### src/rtl/mmio_responder_if.sv
// CPU load/store bus between the minisys-32 core and the MMIO responder.
interface mmio_responder_if;
  logic [31:0] Address;
  logic        MemRead;
  logic        MemWrite;
  logic [31:0] WriteData;
  logic        io_sel;
  logic        mem_we;
  logic [31:0] io_rdata;
  logic        io_rvalid;

  modport master (
    output Address, MemRead, MemWrite, WriteData,
    input  io_sel, mem_we, io_rdata, io_rvalid
  );

  modport slave (
    input  Address, MemRead, MemWrite, WriteData,
    output io_sel, mem_we, io_rdata, io_rvalid
  );
endinterface

### src/rtl/mmio_responder.sv
// MMIO responder: decodes the I/O window, LED latch, debounced switches, change flag.
// Optional free-running timer at offset 0x080 when MMIO_TIMER_EN is defined.
module mmio_responder #(
  parameter logic [31:0]      IO_BASE         = 32'hFFFF_FC00,
  parameter int unsigned      CNT_W           = 20,
  parameter logic [CNT_W-1:0] DEBOUNCE_CYCLES = 20'd1_000_000
) (
  input  logic              clock,
  input  logic              reset,
  mmio_responder_if.slave   bus,
  input  logic [7:0]        switch,
  output logic [7:0]        led
);

  localparam logic [7:0] OFF_LED   = 8'h18;  // 0x060
  localparam logic [7:0] OFF_SW    = 8'h1C;  // 0x070
  localparam logic [7:0] OFF_SWCHG = 8'h1D;  // 0x074
  localparam logic [7:0] OFF_TIMER = 8'h20;  // 0x080

  logic [7:0]       led_q, led_d;
  logic [31:0]      io_rdata_q, io_rdata_d;
  logic             io_rvalid_q, io_rvalid_d;
  logic [7:0]       sw_meta_q, sw_meta_d;
  logic [7:0]       sw_s_q, sw_s_d;
  logic [7:0]       sw_db_q, sw_db_d;
  logic [CNT_W-1:0] cnt_q, cnt_d;
  logic             chg_q, chg_d;
`ifdef MMIO_TIMER_EN
  logic [31:0]      timer_q, timer_d;
`endif

  logic       io_sel;
  logic       wr_io;
  logic       rd_io;
  logic [7:0] word;
  logic [31:0] rd_mux;
  logic       deb_done;
  logic       unused_bits;

  assign io_sel      = (bus.Address[31:10] == IO_BASE[31:10]);
  assign wr_io       = bus.MemWrite & io_sel;
  assign rd_io       = bus.MemRead & io_sel;
  assign word        = bus.Address[9:2];
  assign unused_bits = ^{bus.Address[1:0], bus.WriteData[31:8]};

  assign bus.io_sel    = io_sel;
  assign bus.mem_we    = bus.MemWrite & ~io_sel;
  assign bus.io_rdata  = io_rdata_q;
  assign bus.io_rvalid = io_rvalid_q;
  assign led           = led_q;

  always_comb begin
    rd_mux      = '0;
    led_d       = led_q;
    sw_meta_d   = switch;
    sw_s_d      = sw_meta_q;
    sw_db_d     = sw_db_q;
    cnt_d       = cnt_q;
    chg_d       = chg_q;
    deb_done    = 1'b0;
    io_rvalid_d = rd_io;
    io_rdata_d  = io_rdata_q;
`ifdef MMIO_TIMER_EN
    timer_d     = timer_q + 32'd1;
`endif

    // Read mux sees pre-edge state, so a combined read+write returns the old value.
    case (word)
      OFF_LED:   rd_mux = {24'b0, led_q};
      OFF_SW:    rd_mux = {24'b0, sw_db_q};
      OFF_SWCHG: rd_mux = {31'b0, chg_q};
`ifdef MMIO_TIMER_EN
      OFF_TIMER: rd_mux = timer_q;
`endif
      default:   rd_mux = '0;
    endcase
    if (rd_io) io_rdata_d = rd_mux;

    if (wr_io && word == OFF_LED) led_d = bus.WriteData[7:0];
`ifdef MMIO_TIMER_EN
    if (wr_io && word == OFF_TIMER) timer_d = bus.WriteData;
`endif

    if (sw_s_q == sw_db_q) begin
      cnt_d = '0;
    end else if (cnt_q == CNT_W'(DEBOUNCE_CYCLES - 1'b1)) begin
      sw_db_d  = sw_s_q;
      cnt_d    = '0;
      deb_done = 1'b1;
    end else begin
      cnt_d = cnt_q + 1'b1;
    end

    // Set has priority over a simultaneous W1C so no switch event is lost.
    if (wr_io && word == OFF_SWCHG && bus.WriteData[0]) chg_d = 1'b0;
    if (deb_done) chg_d = 1'b1;
  end

  always_ff @(posedge clock) begin
    if (reset) begin
      led_q       <= '0;
      io_rdata_q  <= '0;
      io_rvalid_q <= 1'b0;
      sw_meta_q   <= '0;
      sw_s_q      <= '0;
      sw_db_q     <= '0;
      cnt_q       <= '0;
      chg_q       <= 1'b0;
`ifdef MMIO_TIMER_EN
      timer_q     <= '0;
`endif
    end else begin
      led_q       <= led_d;
      io_rdata_q  <= io_rdata_d;
      io_rvalid_q <= io_rvalid_d;
      sw_meta_q   <= sw_meta_d;
      sw_s_q      <= sw_s_d;
      sw_db_q     <= sw_db_d;
      cnt_q       <= cnt_d;
      chg_q       <= chg_d;
`ifdef MMIO_TIMER_EN
      timer_q     <= timer_d;
`endif
    end
  end

endmodule
### src/flat_wrapper.sv
// flat-port wrapper written by rule: the top's interface ports become plain ports
module mmio_responder_flat 
#(
  parameter logic [31:0]      IO_BASE         = 32'hFFFF_FC00,
  parameter int unsigned      CNT_W           = 20,
  parameter logic [CNT_W-1:0] DEBOUNCE_CYCLES = 20'd1_000_000
)
  (clock, reset, switch, led, bus_Address, bus_MemRead, bus_MemWrite, bus_WriteData, bus_io_sel, bus_mem_we, bus_io_rdata, bus_io_rvalid);
  mmio_responder_if bus_i ();
  input  logic clock;
  input  logic reset;
  input  logic [7:0] switch;
  output logic [7:0] led;
  input wire logic [$bits(bus_i.Address)-1:0] bus_Address;
  input wire logic [$bits(bus_i.MemRead)-1:0] bus_MemRead;
  input wire logic [$bits(bus_i.MemWrite)-1:0] bus_MemWrite;
  input wire logic [$bits(bus_i.WriteData)-1:0] bus_WriteData;
  output wire logic [$bits(bus_i.io_sel)-1:0] bus_io_sel;
  output wire logic [$bits(bus_i.mem_we)-1:0] bus_mem_we;
  output wire logic [$bits(bus_i.io_rdata)-1:0] bus_io_rdata;
  output wire logic [$bits(bus_i.io_rvalid)-1:0] bus_io_rvalid;
  assign bus_i.Address = bus_Address;
  assign bus_i.MemRead = bus_MemRead;
  assign bus_i.MemWrite = bus_MemWrite;
  assign bus_i.WriteData = bus_WriteData;
  assign bus_io_sel = bus_i.io_sel;
  assign bus_mem_we = bus_i.mem_we;
  assign bus_io_rdata = bus_i.io_rdata;
  assign bus_io_rvalid = bus_i.io_rvalid;
  mmio_responder #(.IO_BASE(IO_BASE), .CNT_W(CNT_W), .DEBOUNCE_CYCLES(DEBOUNCE_CYCLES)) u_core (.clock(clock), .reset(reset), .bus(bus_i), .switch(switch), .led(led));
endmodule
### config.mk
export PLATFORM = ihp-sg13g2
export DESIGN_NAME = mmio_responder_flat
export DESIGN_NICKNAME = d
export VERILOG_FILES = /design/src/rtl/mmio_responder_if.sv /design/src/rtl/mmio_responder.sv /design/src/flat_wrapper.sv
export SDC_FILE = /design/constraint.sdc
export NUM_CORES = 1
export LEC_CHECK = 0
export CAP_MARGIN = 20
export CELL_PAD_IN_SITES_DETAIL_PLACEMENT = 1
export CELL_PAD_IN_SITES_GLOBAL_PLACEMENT = 2
export CORE_ASPECT_RATIO = 0.6
export CORE_MARGIN = 17
export CORE_UTILIZATION = 43
export CTS_BUF_LIST = sg13g2_buf_8 sg13g2_buf_16
export DETAILED_ROUTE_END_ITERATION = 8
export DONT_BUFFER_PORTS = 1
export PLACE_DENSITY_LB_ADDON = 0.1
export SLEW_MARGIN = 20
export SYNTH_ARGS = -nofsm -noshare
export SYNTH_HDL_FRONTEND = slang
export SYNTH_SLANG_ARGS = --single-unit
### constraint.sdc
create_clock -name clock -period 2.1 [get_ports clock]
set_input_delay 0.42 -clock clock [delete_from_list [all_inputs] [get_ports clock]]
set_output_delay 0.42 -clock clock [all_outputs]
set_load 0.01 [all_outputs]
---- After elaboration in Yosys (flattened, before gate mapping) ----
Cells that the tools add are included.
operators by class
  add/sub/neg operators ................... 1
  equal/unequal tests ..................... 6
  multiplexer cells ....................... 5
  bitwise operators ....................... 5
  reduce and logical (&&, ||, !) cells .... 6
operators by type and width
  kind                     count
  $eq A8 B5 Y1 const B     3
  $pmux W8 S3              1
  $eq A22 B22 Y1 const B   1
  $add A20 B1 Y20 const B  1
  $eq A20 B20 Y1 const B   1
  $eq A8 B8 Y1             1
  $mux W1                  4
  $and A1 B1 Y1            3
  $logic_and A1 B1 Y1      3
  $reduce_or A3 Y1         1
  $not A1 Y1               2
  $reduce_and A2 Y1        1
  $reduce_bool A2 Y1       1
storage, ports and cells
  register bits after elaboration ......... 86
  bits of input ports ..................... 76
  output and inout port bits .............. 43
  logic and storage cells ................. 31

---- Depth between registers and ports, before layout ----
Gate-level depths: netlist (run 1).
  depth after elaboration ................. 6
  gate-level depth with buffers ........... 8
  gate-level depth less buffers ........... 5

---- Worst setup path after synthesis (run 1) ----
Ideal clock, no wire load.
  path kind ............................... input to register
  start point ............................. input bus_Address[10]
  end point ............................... register u_core.led_q[0] (netlist: u_core.led[0])
  library setup time ...................... 0.124 ns
  data arrival time ....................... 1.238 ns
  data required time ...................... 1.976 ns
  slack ................................... 0.738 ns
  stages on the path ...................... 6
  buffers on the path ..................... 1
  cells stage by stage .................... nand4_1 > nor4_2 > nand4_1 > buf_2 > mux2_1 > nor2b_1
between the ends
  word-level cells in the longest chain between the ends .. 3
ends and longest elaborated chain
  what                  line                   text
  start, declared       flat_wrapper.sv:14     input wire logic [$bits(bus_i.Address)-1:0] bus_Address;
  $eq A22 B22 Y1        mmio_responder.sv:40   assign io_sel = (bus.Address[31:10] == IO_BASE[31:10]);
  $and A1 B1 Y1         mmio_responder.sv:41   assign wr_io = bus.MemWrite & io_sel;
  $logic_and A1 B1 Y1   mmio_responder.sv:79   if (wr_io && word == OFF_LED) led_d = bus.WriteData[7:0];
  end signal, assigned  mmio_responder.sv:113  led_q <= led_d;
  end, declared         mmio_responder.sv:20   logic [7:0] led_q, led_d;
Every way passes these cells.
A chain may end at the register's enable or synchronous reset.

---- Worst setup path after layout (run 1) ----
  start point ............................. register u_core.cnt_q[0]
  end point ............................... register u_core.sw_db_q[3]
between the ends
  word-level cells in the longest chain between the ends .. 2
ends and longest elaborated chain
  what                         line                   text
  start, declared              mmio_responder.sv:26   logic [CNT_W-1:0] cnt_q, cnt_d;
  start signal, assigned       mmio_responder.sv:119  cnt_q <= cnt_d;
  $eq A20 B20 Y1               mmio_responder.sv:86   end else if (cnt_q == CNT_W'(DEBOUNCE_CYCLES - 1'b1)) begin
  $reduce_and A2 Y1 (no line)  -
  end signal, assigned         mmio_responder.sv:118  sw_db_q <= sw_db_d;
  end, declared                mmio_responder.sv:25   logic [7:0] sw_db_q, sw_db_d;
Every way passes these cells.

==> results of run 1 <==
cell type report:
| type | count | area share (%) |
|---|---|---|
| Inverter | 1 | 0.0822 |
| Clock inverter | 2 | 0.164 |
| Timing Repair Buffer | 9 | 0.986 |
| Sequential cell | 62 | 45.9 |
| Tie cell | 86 | 9.42 |
| Clock buffer | 17 | 11.3 |
| Multi-Input combinational cell | 199 | 32.2 |
sequential cells by signal, indices dropped and copies added, names as in the netlist:
signal / cells
u_core.bus.io_rdata: 8
u_core.bus.io_rvalid: 1
u_core.chg_q: 1
u_core.cnt_q: 20
u_core.led: 8
u_core.sw_db_q: 8
u_core.sw_meta_q: 8
u_core.sw_s_q: 8
metal layers:
layer | track usage, % | vias to the layer above | routed length (um)
Metal5 | 0 | - | 0
Metal4 | 0 | 0 | 35
Metal3 | 11.0 | 9 | 4610
Metal2 | 14.2 | 877 | 5170
Metal1 | - | 1113 | -
cells in the final DEF, fill, tap and decap left out, types with 9 or more instances in the layout:
| cell | instances |
|---|---|
| mux2_1 | 16 |
| buf_1 | 9 |
| nor2b_1 | 26 |
| nand3_1 | 15 |
| nand2_1 | 17 |
| tielo | 24 |
| tiehi | 62 |
| nand4_1 | 16 |
| nor2_1 | 28 |
| a21oi_1 | 10 |
| dfrbpq_1 | 62 |
| o21ai_1 | 16 |
| buf_16 | 16 |
| xor2_1 | 19 |
where the power goes:
part / internal [uW] / switching [uW]
combinational: 23.3 / 45.6
clock: 1140 / 420
sequential: 1620 / 7.20
through the flow:
stage / cells / hold slack (ns)
2_1_floorplan: 386 / 0.246
3_3_place_gp: 357 / 0.248
3_5_place_dp: 357 / 0.249
4_1_cts: 376 / 0.178
5_1_grt: 376 / 0.180
6_report: 376 / 0.186
final timing paths:
kind,end,start
min reg2reg,u_core.sw_s_q[6]$_SDFF_PP0_,u_core.sw_meta_q[6]$_SDFF_PP0_
max reg2reg,u_core.sw_db_q[3]$_SDFFE_PP0P_,u_core.cnt_q[0]$_SDFF_PP0_
min,u_core.led[4]$_SDFFE_PP0P_,reset
max,u_core.sw_db_q[3]$_SDFFE_PP0P_,u_core.cnt_q[0]$_SDFF_PP0_
worst max-delay path, cell delays in order, from the launching register on:
cell,delay [ns]
dfrbpq_1,0.23
and4_2,0.25
nand3_1,0.19
or3_1,0.20
buf_1,0.15
o21ai_1,0.16
a21oi_1,0.11
kinds of logic (layout without fill, tap and decap cells):
kind of cell,count (synthesis),count (layout)
simple gates,129,129
buf+inv,39,29
mux,16,16
flops,62,62
xor+xnor,27,27
other cells,2,86
compound gates,27,27
==> results.tsv, run 1 <==
metric	value	unit
diodes	0	
synth.area.top_cells	dfrbpq_1 55%, mux2_1 5.3%, xor2_1 5.0%	
numClockSinks	62	
crit_type	flop to flop	
synth_area	5510	um^2
synth_ff_type	dfrbpq_1	
synth_compound_area_share	4.48	%
synth_simple_gate_area_share	21.8	%
fp.dieW	180	um
path_clk_slew	0.03	ns
setup_slack	0.680	ns
initial_core_util	45.6	%
fin_crit_sh	67.6	%
slew_headroom	83.5	%
cts_resized	0	
r2r_slack	0.68	ns
antenna_found_initial	0	
dr.pass1.iters	4	
ys_types	30	
yosysMostFrequentCell	dfrbpq_1	
tightest_slew	0.413	ns
worstHoldPathType	input port to flop	
hold_viol	0	
syn_inst	302	
grt_overflow	0	
synth_comb_area_leader	simple AND/OR/NAND/NOR gates	
fmax	704	MHz
fillCellCount	763	
power_per_cell_area	491	nW/um^2
violations	fanout limit	
grt_max_degree	46	
ant_nets	0	
drtIter0Drc	56	
holdBufCountCts	0	
finalWirelength	9810	um
multiInputGateArea	2130	um^2
synth_mux_area_share	5.27	%
drc_errors	0	
post-place-ws	0.505	ns
max-cap-violations	0	
skew	0.00358	ns
hpwl	7570	um
grtUsageTotal	6.18	%
avgSynthCellArea	18.2	um^2
pin_count	119	
worst-r2r-cell-count	6	
drive_above_1_share	5.32	%
cts.htree.levels	4	
row_count	22	
gp_congestion	0.512	
grt_first_pass_wirelength	14900	um
start_kind	flop	
hold_path_depth	1	
ys_ff_latch	62	
via_per_inst	5.32	
cts_buffers	17	
worstPathMaxFanout	8	
required	2.26	ns
yosys.area.top_type	dfrbpq_1	
fin_crit	1.42	ns
synthTopCellsByCount	62 x dfrbpq_1, 32 x buf_1, 28 x nor2_1	
synthXorXnorAreaFrac	7.11	%
io_buffer_count	0	
cts_max_path_buffers	2	
final_util	54.8	%
status	finished, violations left	
irDropWorstVdd	2930	uV
n_tap_cell	0	
wl_per_cell	26.1	um
fin_nets	452	
critPathCaptureType	flop	
rsz0062_at_grt	no	
vias	1999	
cts_tree	done	
die_h	122	um
clockRootBuffer	buf_8	
total_power	3250	uW
drv_fanout	1	
clock_latency	0.29	ns
synth.top_cell.area_share	55.1	%
yosysSeqAreaShare	55.1	%
fp.dieArea	21900	um^2
finalMaxSlewViolations	0	
grt_pass1_vias	2230	
arrival	1.58	ns
synth_warnings	1	
p_leak	0.346	uW
core-area	12100	um^2
stdcell_area	6620	um^2
final-seq-area	3040	um^2
placed_area	5860	um^2
setup_viol_count_final	0	
syn_to_final_growth	20.2	%
finalSetupTns	0	ns
postCtsSetupBuffers	0	
Note: power is estimated with default switching activity, not from simulation.
==> run 2, diff against run 1 <==
ABC_AREA = 1   (was not set)
CORE_UTILIZATION = 38   (was 43)
clock period = 1.32 ns   (was 2.1 ns; I/O delays follow)
==> results.tsv, run 2 <==
metric	value	unit	change
gp_congestion	0.592		was 0.512
numClockSinks	62		unchanged
hold_slack	0.0246	ns	was 0.186 ns
grt_overflow	0		unchanged
post-place-ws	-0.237	ns	was 0.505 ns
drive_above_1_share	16.1	%	was 5.32%
via_per_inst	4.97		was 5.32
cts_tree	done		unchanged
layout_common_cells	62 x tiehi, 60 x dfrbpq_1, 40 x inv_1		was 62 x dfrbpq_1, 62 x tiehi, 28 x nor2_1
start_kind	flop		unchanged
wl_metal4	13	um	was 35 um
io_buffer_count	0		unchanged
slew_headroom	91.9	%	was 83.5%
fin_crit	1.52	ns	was 1.42 ns
syn_inst	324		was 302
yosysSeqAreaShare	57.7	%	was 55.1%
path_clk_slew	0.03	ns	about the same
synth_ff_type	dfrbpq_1		unchanged
p_comb_share	2.5	%	was 2.1%
p_leak	0.381	uW	was 0.346 uW
drc_errors	0		unchanged
fin_crit_sh	115	%	was 67.6%
max-cap-violations	0		unchanged
final_common_cell	tiehi		
finalMaxSlewViolations	0		unchanged
yosys.area.top_type	dfrbpq_1		unchanged
grtUsageTotal	6.04	%	was 6.18%
hpwl	7920	um	was 7570 um
worstHoldPathType	input port to flop		unchanged
cts.htree.levels	4		unchanged
synth.top_cell.area_share	57.7	%	was 55.1%
finalSetupTns	-2.39	ns	was 0 ns
clockPowerShare	47.8	%	was 47.9%
synth.area.top_cells	dfrbpq_1 58%, inv_1 4.7%, o21ai_1 4.7%		was dfrbpq_1 55%, mux2_1 5.3%, xor2_1 5.0%
fmax	660	MHz	was 704 MHz
avgSynthCellArea	16.3	um^2	was 18.2 um^2
clock_latency	0.29	ns	about the same
vias	2223		was 1999
initial_core_util	39.9	%	was 45.6%
synthTopCellsByCount	62 x dfrbpq_1, 45 x inv_1, 33 x buf_1		was 62 x dfrbpq_1, 32 x buf_1, 28 x nor2_1
wl_metal2	4960	um	was 5170 um
swShare	14.6	%	was 14.5%
fp.dieW	186	um	was 180 um
die_h	125	um	was 122 um
hold_viol	0		unchanged
cts_buffers	17		unchanged
wl_metal3	5120	um	was 4610 um
cts_max_path_buffers	2		unchanged
power_switching	760	uW	was 472 uW
wl_per_cell	22.6	um	was 26.1 um
ant_nets	0		unchanged
clockRootBuffer	buf_8		unchanged
power_per_cell_area	733	nW/um^2	was 491 nW/um^2
syn_to_final_growth	34.7	%	was 20.2%
ys_types	27		was 30
diodes	0		unchanged
tightest_slew	0.203	ns	was 0.413 ns
grt_first_pass_wirelength	15400	um	was 14900 um
status	finished, violations left		unchanged
skew	0.00693	ns	was 0.00358 ns
setup_slack	-0.196	ns	was 0.680 ns
yosysMostFrequentCell	dfrbpq_1		unchanged
finalWirelength	10100	um	was 9810 um
critPathCaptureType	flop		unchanged
synth_area	5270	um^2	was 5510 um^2
synth_warnings	1		unchanged
core-area	13200	um^2	was 12100 um^2
grt_max_degree	20		was 46
ys_ff_latch	62		unchanged
largest_reg_flops	20		unchanged
largest-register	u_core.cnt_q		unchanged
fillCellCount	881		was 763
fin_nets	523		was 452
violations	fanout limit, setup timing		was fanout limit
antenna_found_initial	0		unchanged
rsz0062_at_grt	yes		was no
worstPathMaxFanout	4		was 8
irDropWorstVdd	5030	uV	was 2930 uV
crit_type	flop to flop		unchanged
seqPwrFrac	49.7	%	was 50.0%
fp.dieArea	23300	um^2	was 21900 um^2
required	1.49	ns	was 2.26 ns
drv_fanout	1		unchanged
setup_viol_count_final	26		was 0
dr.pass1.iters	4		unchanged
pin_count	119		unchanged
grt_pass1_vias	2461		was 2230
row_count	23		was 22
p_int	4440	uW	was 2780 uW
n_tap_cell	0		unchanged
arrival	1.69	ns	was 1.58 ns
drtIter0Drc	54		was 56
==> run 2: routing by layer <==
layer / global-route usage [%] / vias to the layer above / part of all wire, %
Metal4: 0 / 0 / 0.13
Metal1: - / 1257 / -
Metal2: 12.6 / 962 / 49
Metal5: 0 / - / 0
Metal3: 11.6 / 4 / 51
==> run 2: worst paths after layout <==
kind	from	end	slack, ns	depth (start not counted)
setup reg to reg	u_core.cnt_q[1]$_SDFF_PP0_	u_core.cnt_q[19]$_SDFF_PP0_	-0.20	12
setup / recovery	u_core.cnt_q[1]$_SDFF_PP0_	u_core.cnt_q[19]$_SDFF_PP0_	-0.20	12
hold / removal	reset	u_core.sw_meta_q[6]$_SDFF_PP0_	0.02	1
hold reg to reg	u_core.sw_meta_q[6]$_SDFF_PP0_	u_core.sw_s_q[6]$_SDFF_PP0_	0.25	1
==> run 2: timing repair <==
action | 4_1_cts | 5_1_grt
endpoints found under the hold margin | 0 | 1
setup buffers | 20 | 8
setup endpoints to repair | 27 | 27
resized for setup | 6 | 36
hold buffers | 0 | 1
gates cloned | 0 | 0
pin swaps | 2 | 6
==> run 2: power by group through the flow <==
stage          Sequential [uW]  Combinational [uW]  Clock (uW)
2_1_floorplan             2600                96.4           0
3_3_place_gp              2600                 101           0
3_5_place_dp              2600                 103           0
4_1_cts                   2580                 108        2540
5_1_grt                   2580                 151        2610
6_report                  2580                 131        2480
==> run 2: logic make-up (layout without fill, tap and decap cells) <==
family | count (synthesis) | after routing | synth area share [%]
and+or+nand+nor | 114 | 114 | 20.0
buffers and inverters | 78 | 117 | 9.20
DFF | 62 | 62 | 57.7
AOI/OAI and AO/OA | 60 | 60 | 10.7
xor gates and xnor gates | 8 | 8 | 2.20
other | 2 | 86 | 0.276
==> run 2: critical path, cell delays in order, from the launching register on <==
cell,delay (ns)
dfrbpq_2,0.18
nand2_2,0.06
nor3_2,0.10
nand4_1,0.16
nor3_2,0.11
nand3_1,0.13
nor3_2,0.11
nand3_1,0.11
buf_1,0.10
nor3_2,0.13
nand2_2,0.08
nand2b_2,0.04
nor2b_2,0.09
==> run 2: layout make-up <==
type | instances | area [um^2] | area share [%]
Sequential cell | 62 | 3040 | 42.9
Clock inverter | 2 | 10.9 | 0.153
Timing Repair Buffer | 53 | 543 | 7.65
Tie cell | 86 | 624 | 8.80
Inverter | 45 | 261 | 3.68
Multi-Input combinational cell | 182 | 1870 | 26.3
Clock buffer | 17 | 749 | 10.6
==> run 2: metrics by stage <==
step / total power [uW] / instances / area [um^2] / util [%]
2_1_floorplan: 2700 / 408 / 5920 / -
3_3_place_gp: 2710 / 418 / 6030 / 45.7
3_5_place_dp: 2710 / 418 / 6030 / 45.7
4_1_cts: 5230 / 442 / 6850 / 52.0
5_1_grt: 5350 / 447 / 7090 / 53.8
6_report: 5200 / 447 / 7090 / 53.8
==> run 3, diff against run 2 <==
CORE_UTILIZATION = 25   (was 38)
==> results.tsv, run 3 (synthesis gave the netlist of run 2 again) <==
metric	value	unit	change
holdBufCountCts	0		unchanged
p_leak	0.837	uW	was 0.381 uW
via_per_inst	4.94		was 4.97
path_clk_slew	0.03	ns	about the same
fin_nets	534		was 523
setup_slack	-0.231	ns	was -0.196 ns
clock_latency	0.29	ns	about the same
arrival	1.72	ns	was 1.69 ns
diodes	0		unchanged
cts_tree	done		unchanged
grtUsageTotal	4.71	%	was 6.04%
fin_crit	1.55	ns	was 1.52 ns
drv_fanout	1		unchanged
drc_errors	0		unchanged
final_common_cell	tiehi		unchanged
worstPathMaxFanout	3		was 4
swShare	14.8	%	was 14.6%
drtIter0Drc	59		was 54
drive_above_1_share	14.8	%	was 16.1%
finalWirelength	10800	um	was 10100 um
n_tap_cell	0		unchanged
power_per_cell_area	734	nW/um^2	was 733 nW/um^2
p_int	4440	uW	about the same
fp.dieArea	32400	um^2	was 23300 um^2
wl_per_cell	23.6	um	was 22.6 um
crit_type	flop to flop		unchanged
slew_headroom	90.6	%	was 91.9%
grt_first_pass_wirelength	16800	um	was 15400 um
fin_crit_sh	117	%	was 115%
fp.dieW	221	um	was 186 um
ant_nets	0		unchanged
core-area	20500	um^2	was 13200 um^2
initial_core_util	25.7	%	was 39.9%
grt_pass1_vias	2560		was 2461
violations	fanout limit, setup timing		unchanged
fmax	645	MHz	was 660 MHz
multiInputGateArea	1810	um^2	was 1870 um^2
gp_congestion	0.562		was 0.592
antenna_found_initial	0		unchanged
irDropWorstVdd	8540	uV	was 5030 uV
power_switching	774	uW	was 760 uW
setup_viol_count_final	26		unchanged
largest_reg_flops	20		unchanged
p_comb_share	2.5	%	about the same
start_kind	flop		unchanged
final-seq-area	3040	um^2	about the same
vias	2263		was 2223
grt_overflow	0		unchanged
io_buffer_count	0		unchanged
clockRootBuffer	buf_8		unchanged
final_util	34.7	%	was 53.8%
rsz0062_at_grt	yes		unchanged
largest-register	u_core.cnt_q		unchanged
numClockSinks	62		unchanged
cts_buffers	17		unchanged
pin_count	119		unchanged
status	finished, violations left		unchanged
final_cells	458		was 447
hpwl	8610	um	was 7920 um
critPathCaptureType	flop		unchanged
tightest_slew	0.235	ns	was 0.203 ns
cts_max_path_buffers	2		unchanged
dp.cells	427		was 418
skew	0.00403	ns	was 0.00693 ns
dr.pass1.iters	4		unchanged
clockPowerShare	48.0	%	was 47.8%
seqPwrFrac	49.6	%	was 49.7%
fillCellCount	1462		was 881
syn_to_final_growth	34.8	%	was 34.7%
hold_slack	0.0243	ns	was 0.0246 ns
required	1.49	ns	about the same
worstHoldPathType	input port to flop		unchanged
finalMaxSlewViolations	0		unchanged
max-cap-violations	0		unchanged
hold_viol	0		unchanged
cts.htree.levels	4		unchanged
layout_common_cells	62 x tiehi, 59 x dfrbpq_1, 49 x buf_1		was 62 x tiehi, 60 x dfrbpq_1, 40 x inv_1
grt_max_degree	20		unchanged
die_h	146	um	was 125 um
row_count	29		was 23
-- run 3: cell types whose count changed in the layout (fill, tap and decap cells not counted), moves of 2 or more --
cell / previous run / this run
inv_2: 6 / 8
nor3_2: 15 / 7
buf_1: 37 / 49
nor3_1: 6 / 14
inv_1: 40 / 38
buf_2: 6 / 8
-- run 3: cell type report --
cell class / instances / share of cell area (%)
clock inverters: 2 / 0.153
multi-input cells: 182 / 25.5
inverters: 45 / 3.73
flip-flops and latches: 62 / 42.9
tie cells: 86 / 8.79
repair buffers: 64 / 8.36
clock buffers: 17 / 10.6
-- run 3: final timing paths --
kind / start / endpoint / slack, ns / cells after the start
min reg2reg: u_core.sw_meta_q[7]$_SDFF_PP0_ / u_core.sw_s_q[7]$_SDFF_PP0_ / 0.25 / 1
max reg2reg: u_core.cnt_q[1]$_SDFF_PP0_ / u_core.cnt_q[18]$_SDFF_PP0_ / -0.23 / 12
max: u_core.cnt_q[1]$_SDFF_PP0_ / u_core.cnt_q[18]$_SDFF_PP0_ / -0.23 / 12
min: reset / u_core.sw_meta_q[7]$_SDFF_PP0_ / 0.02 / 1
-- run 3: per-layer routing --
metal	GRT usage, %	wire [um]
Metal2	10.7	5540
Metal3	8.32	5160
Metal4	0	83
Metal5	0	0
-- run 3: metrics by stage --
step / setup TNS (ns) / cell area, um^2 / power, uW / setup WS [ns]
2_1_floorplan: -0.892 / 5920 / 2700 / -0.246
3_3_place_gp: -3.26 / 6120 / 2710 / -0.219
3_5_place_dp: -4.14 / 6120 / 2710 / -0.238
4_1_cts: -3.81 / 7090 / 5270 / -0.260
5_1_grt: -5.66 / 7100 / 5380 / -0.376
6_report: -1.94 / 7100 / 5210 / -0.231
-- run 3: power groups by stage --
stage / Combinational, uW / Clock, uW / Sequential (uW)
2_1_floorplan: 96.4 / 0 / 2600
3_3_place_gp: 105 / 0 / 2600
3_5_place_dp: 107 / 0 / 2600
4_1_cts: 122 / 2560 / 2580
5_1_grt: 147 / 2650 / 2580
6_report: 128 / 2500 / 2580
-- run 3: worst max-delay path: stages, from the launching register on --
cell and delay [ns]:
dfrbpq_2 0.18, nand2_2 0.06, nor3_2 0.09, nand4_1 0.16, nor3_2 0.11, nand3_1 0.14, nor3_2 0.11, nand3_1 0.12
buf_1 0.11, nor3_2 0.12, buf_2 0.12, o21ai_1 0.06, nor2b_1 0.05
-- run 3: timing repair --
item	CTS	global route
pin swaps	7	7
setup endpoints to repair	27	27
setup buffers	137	2
resized for setup	26	8
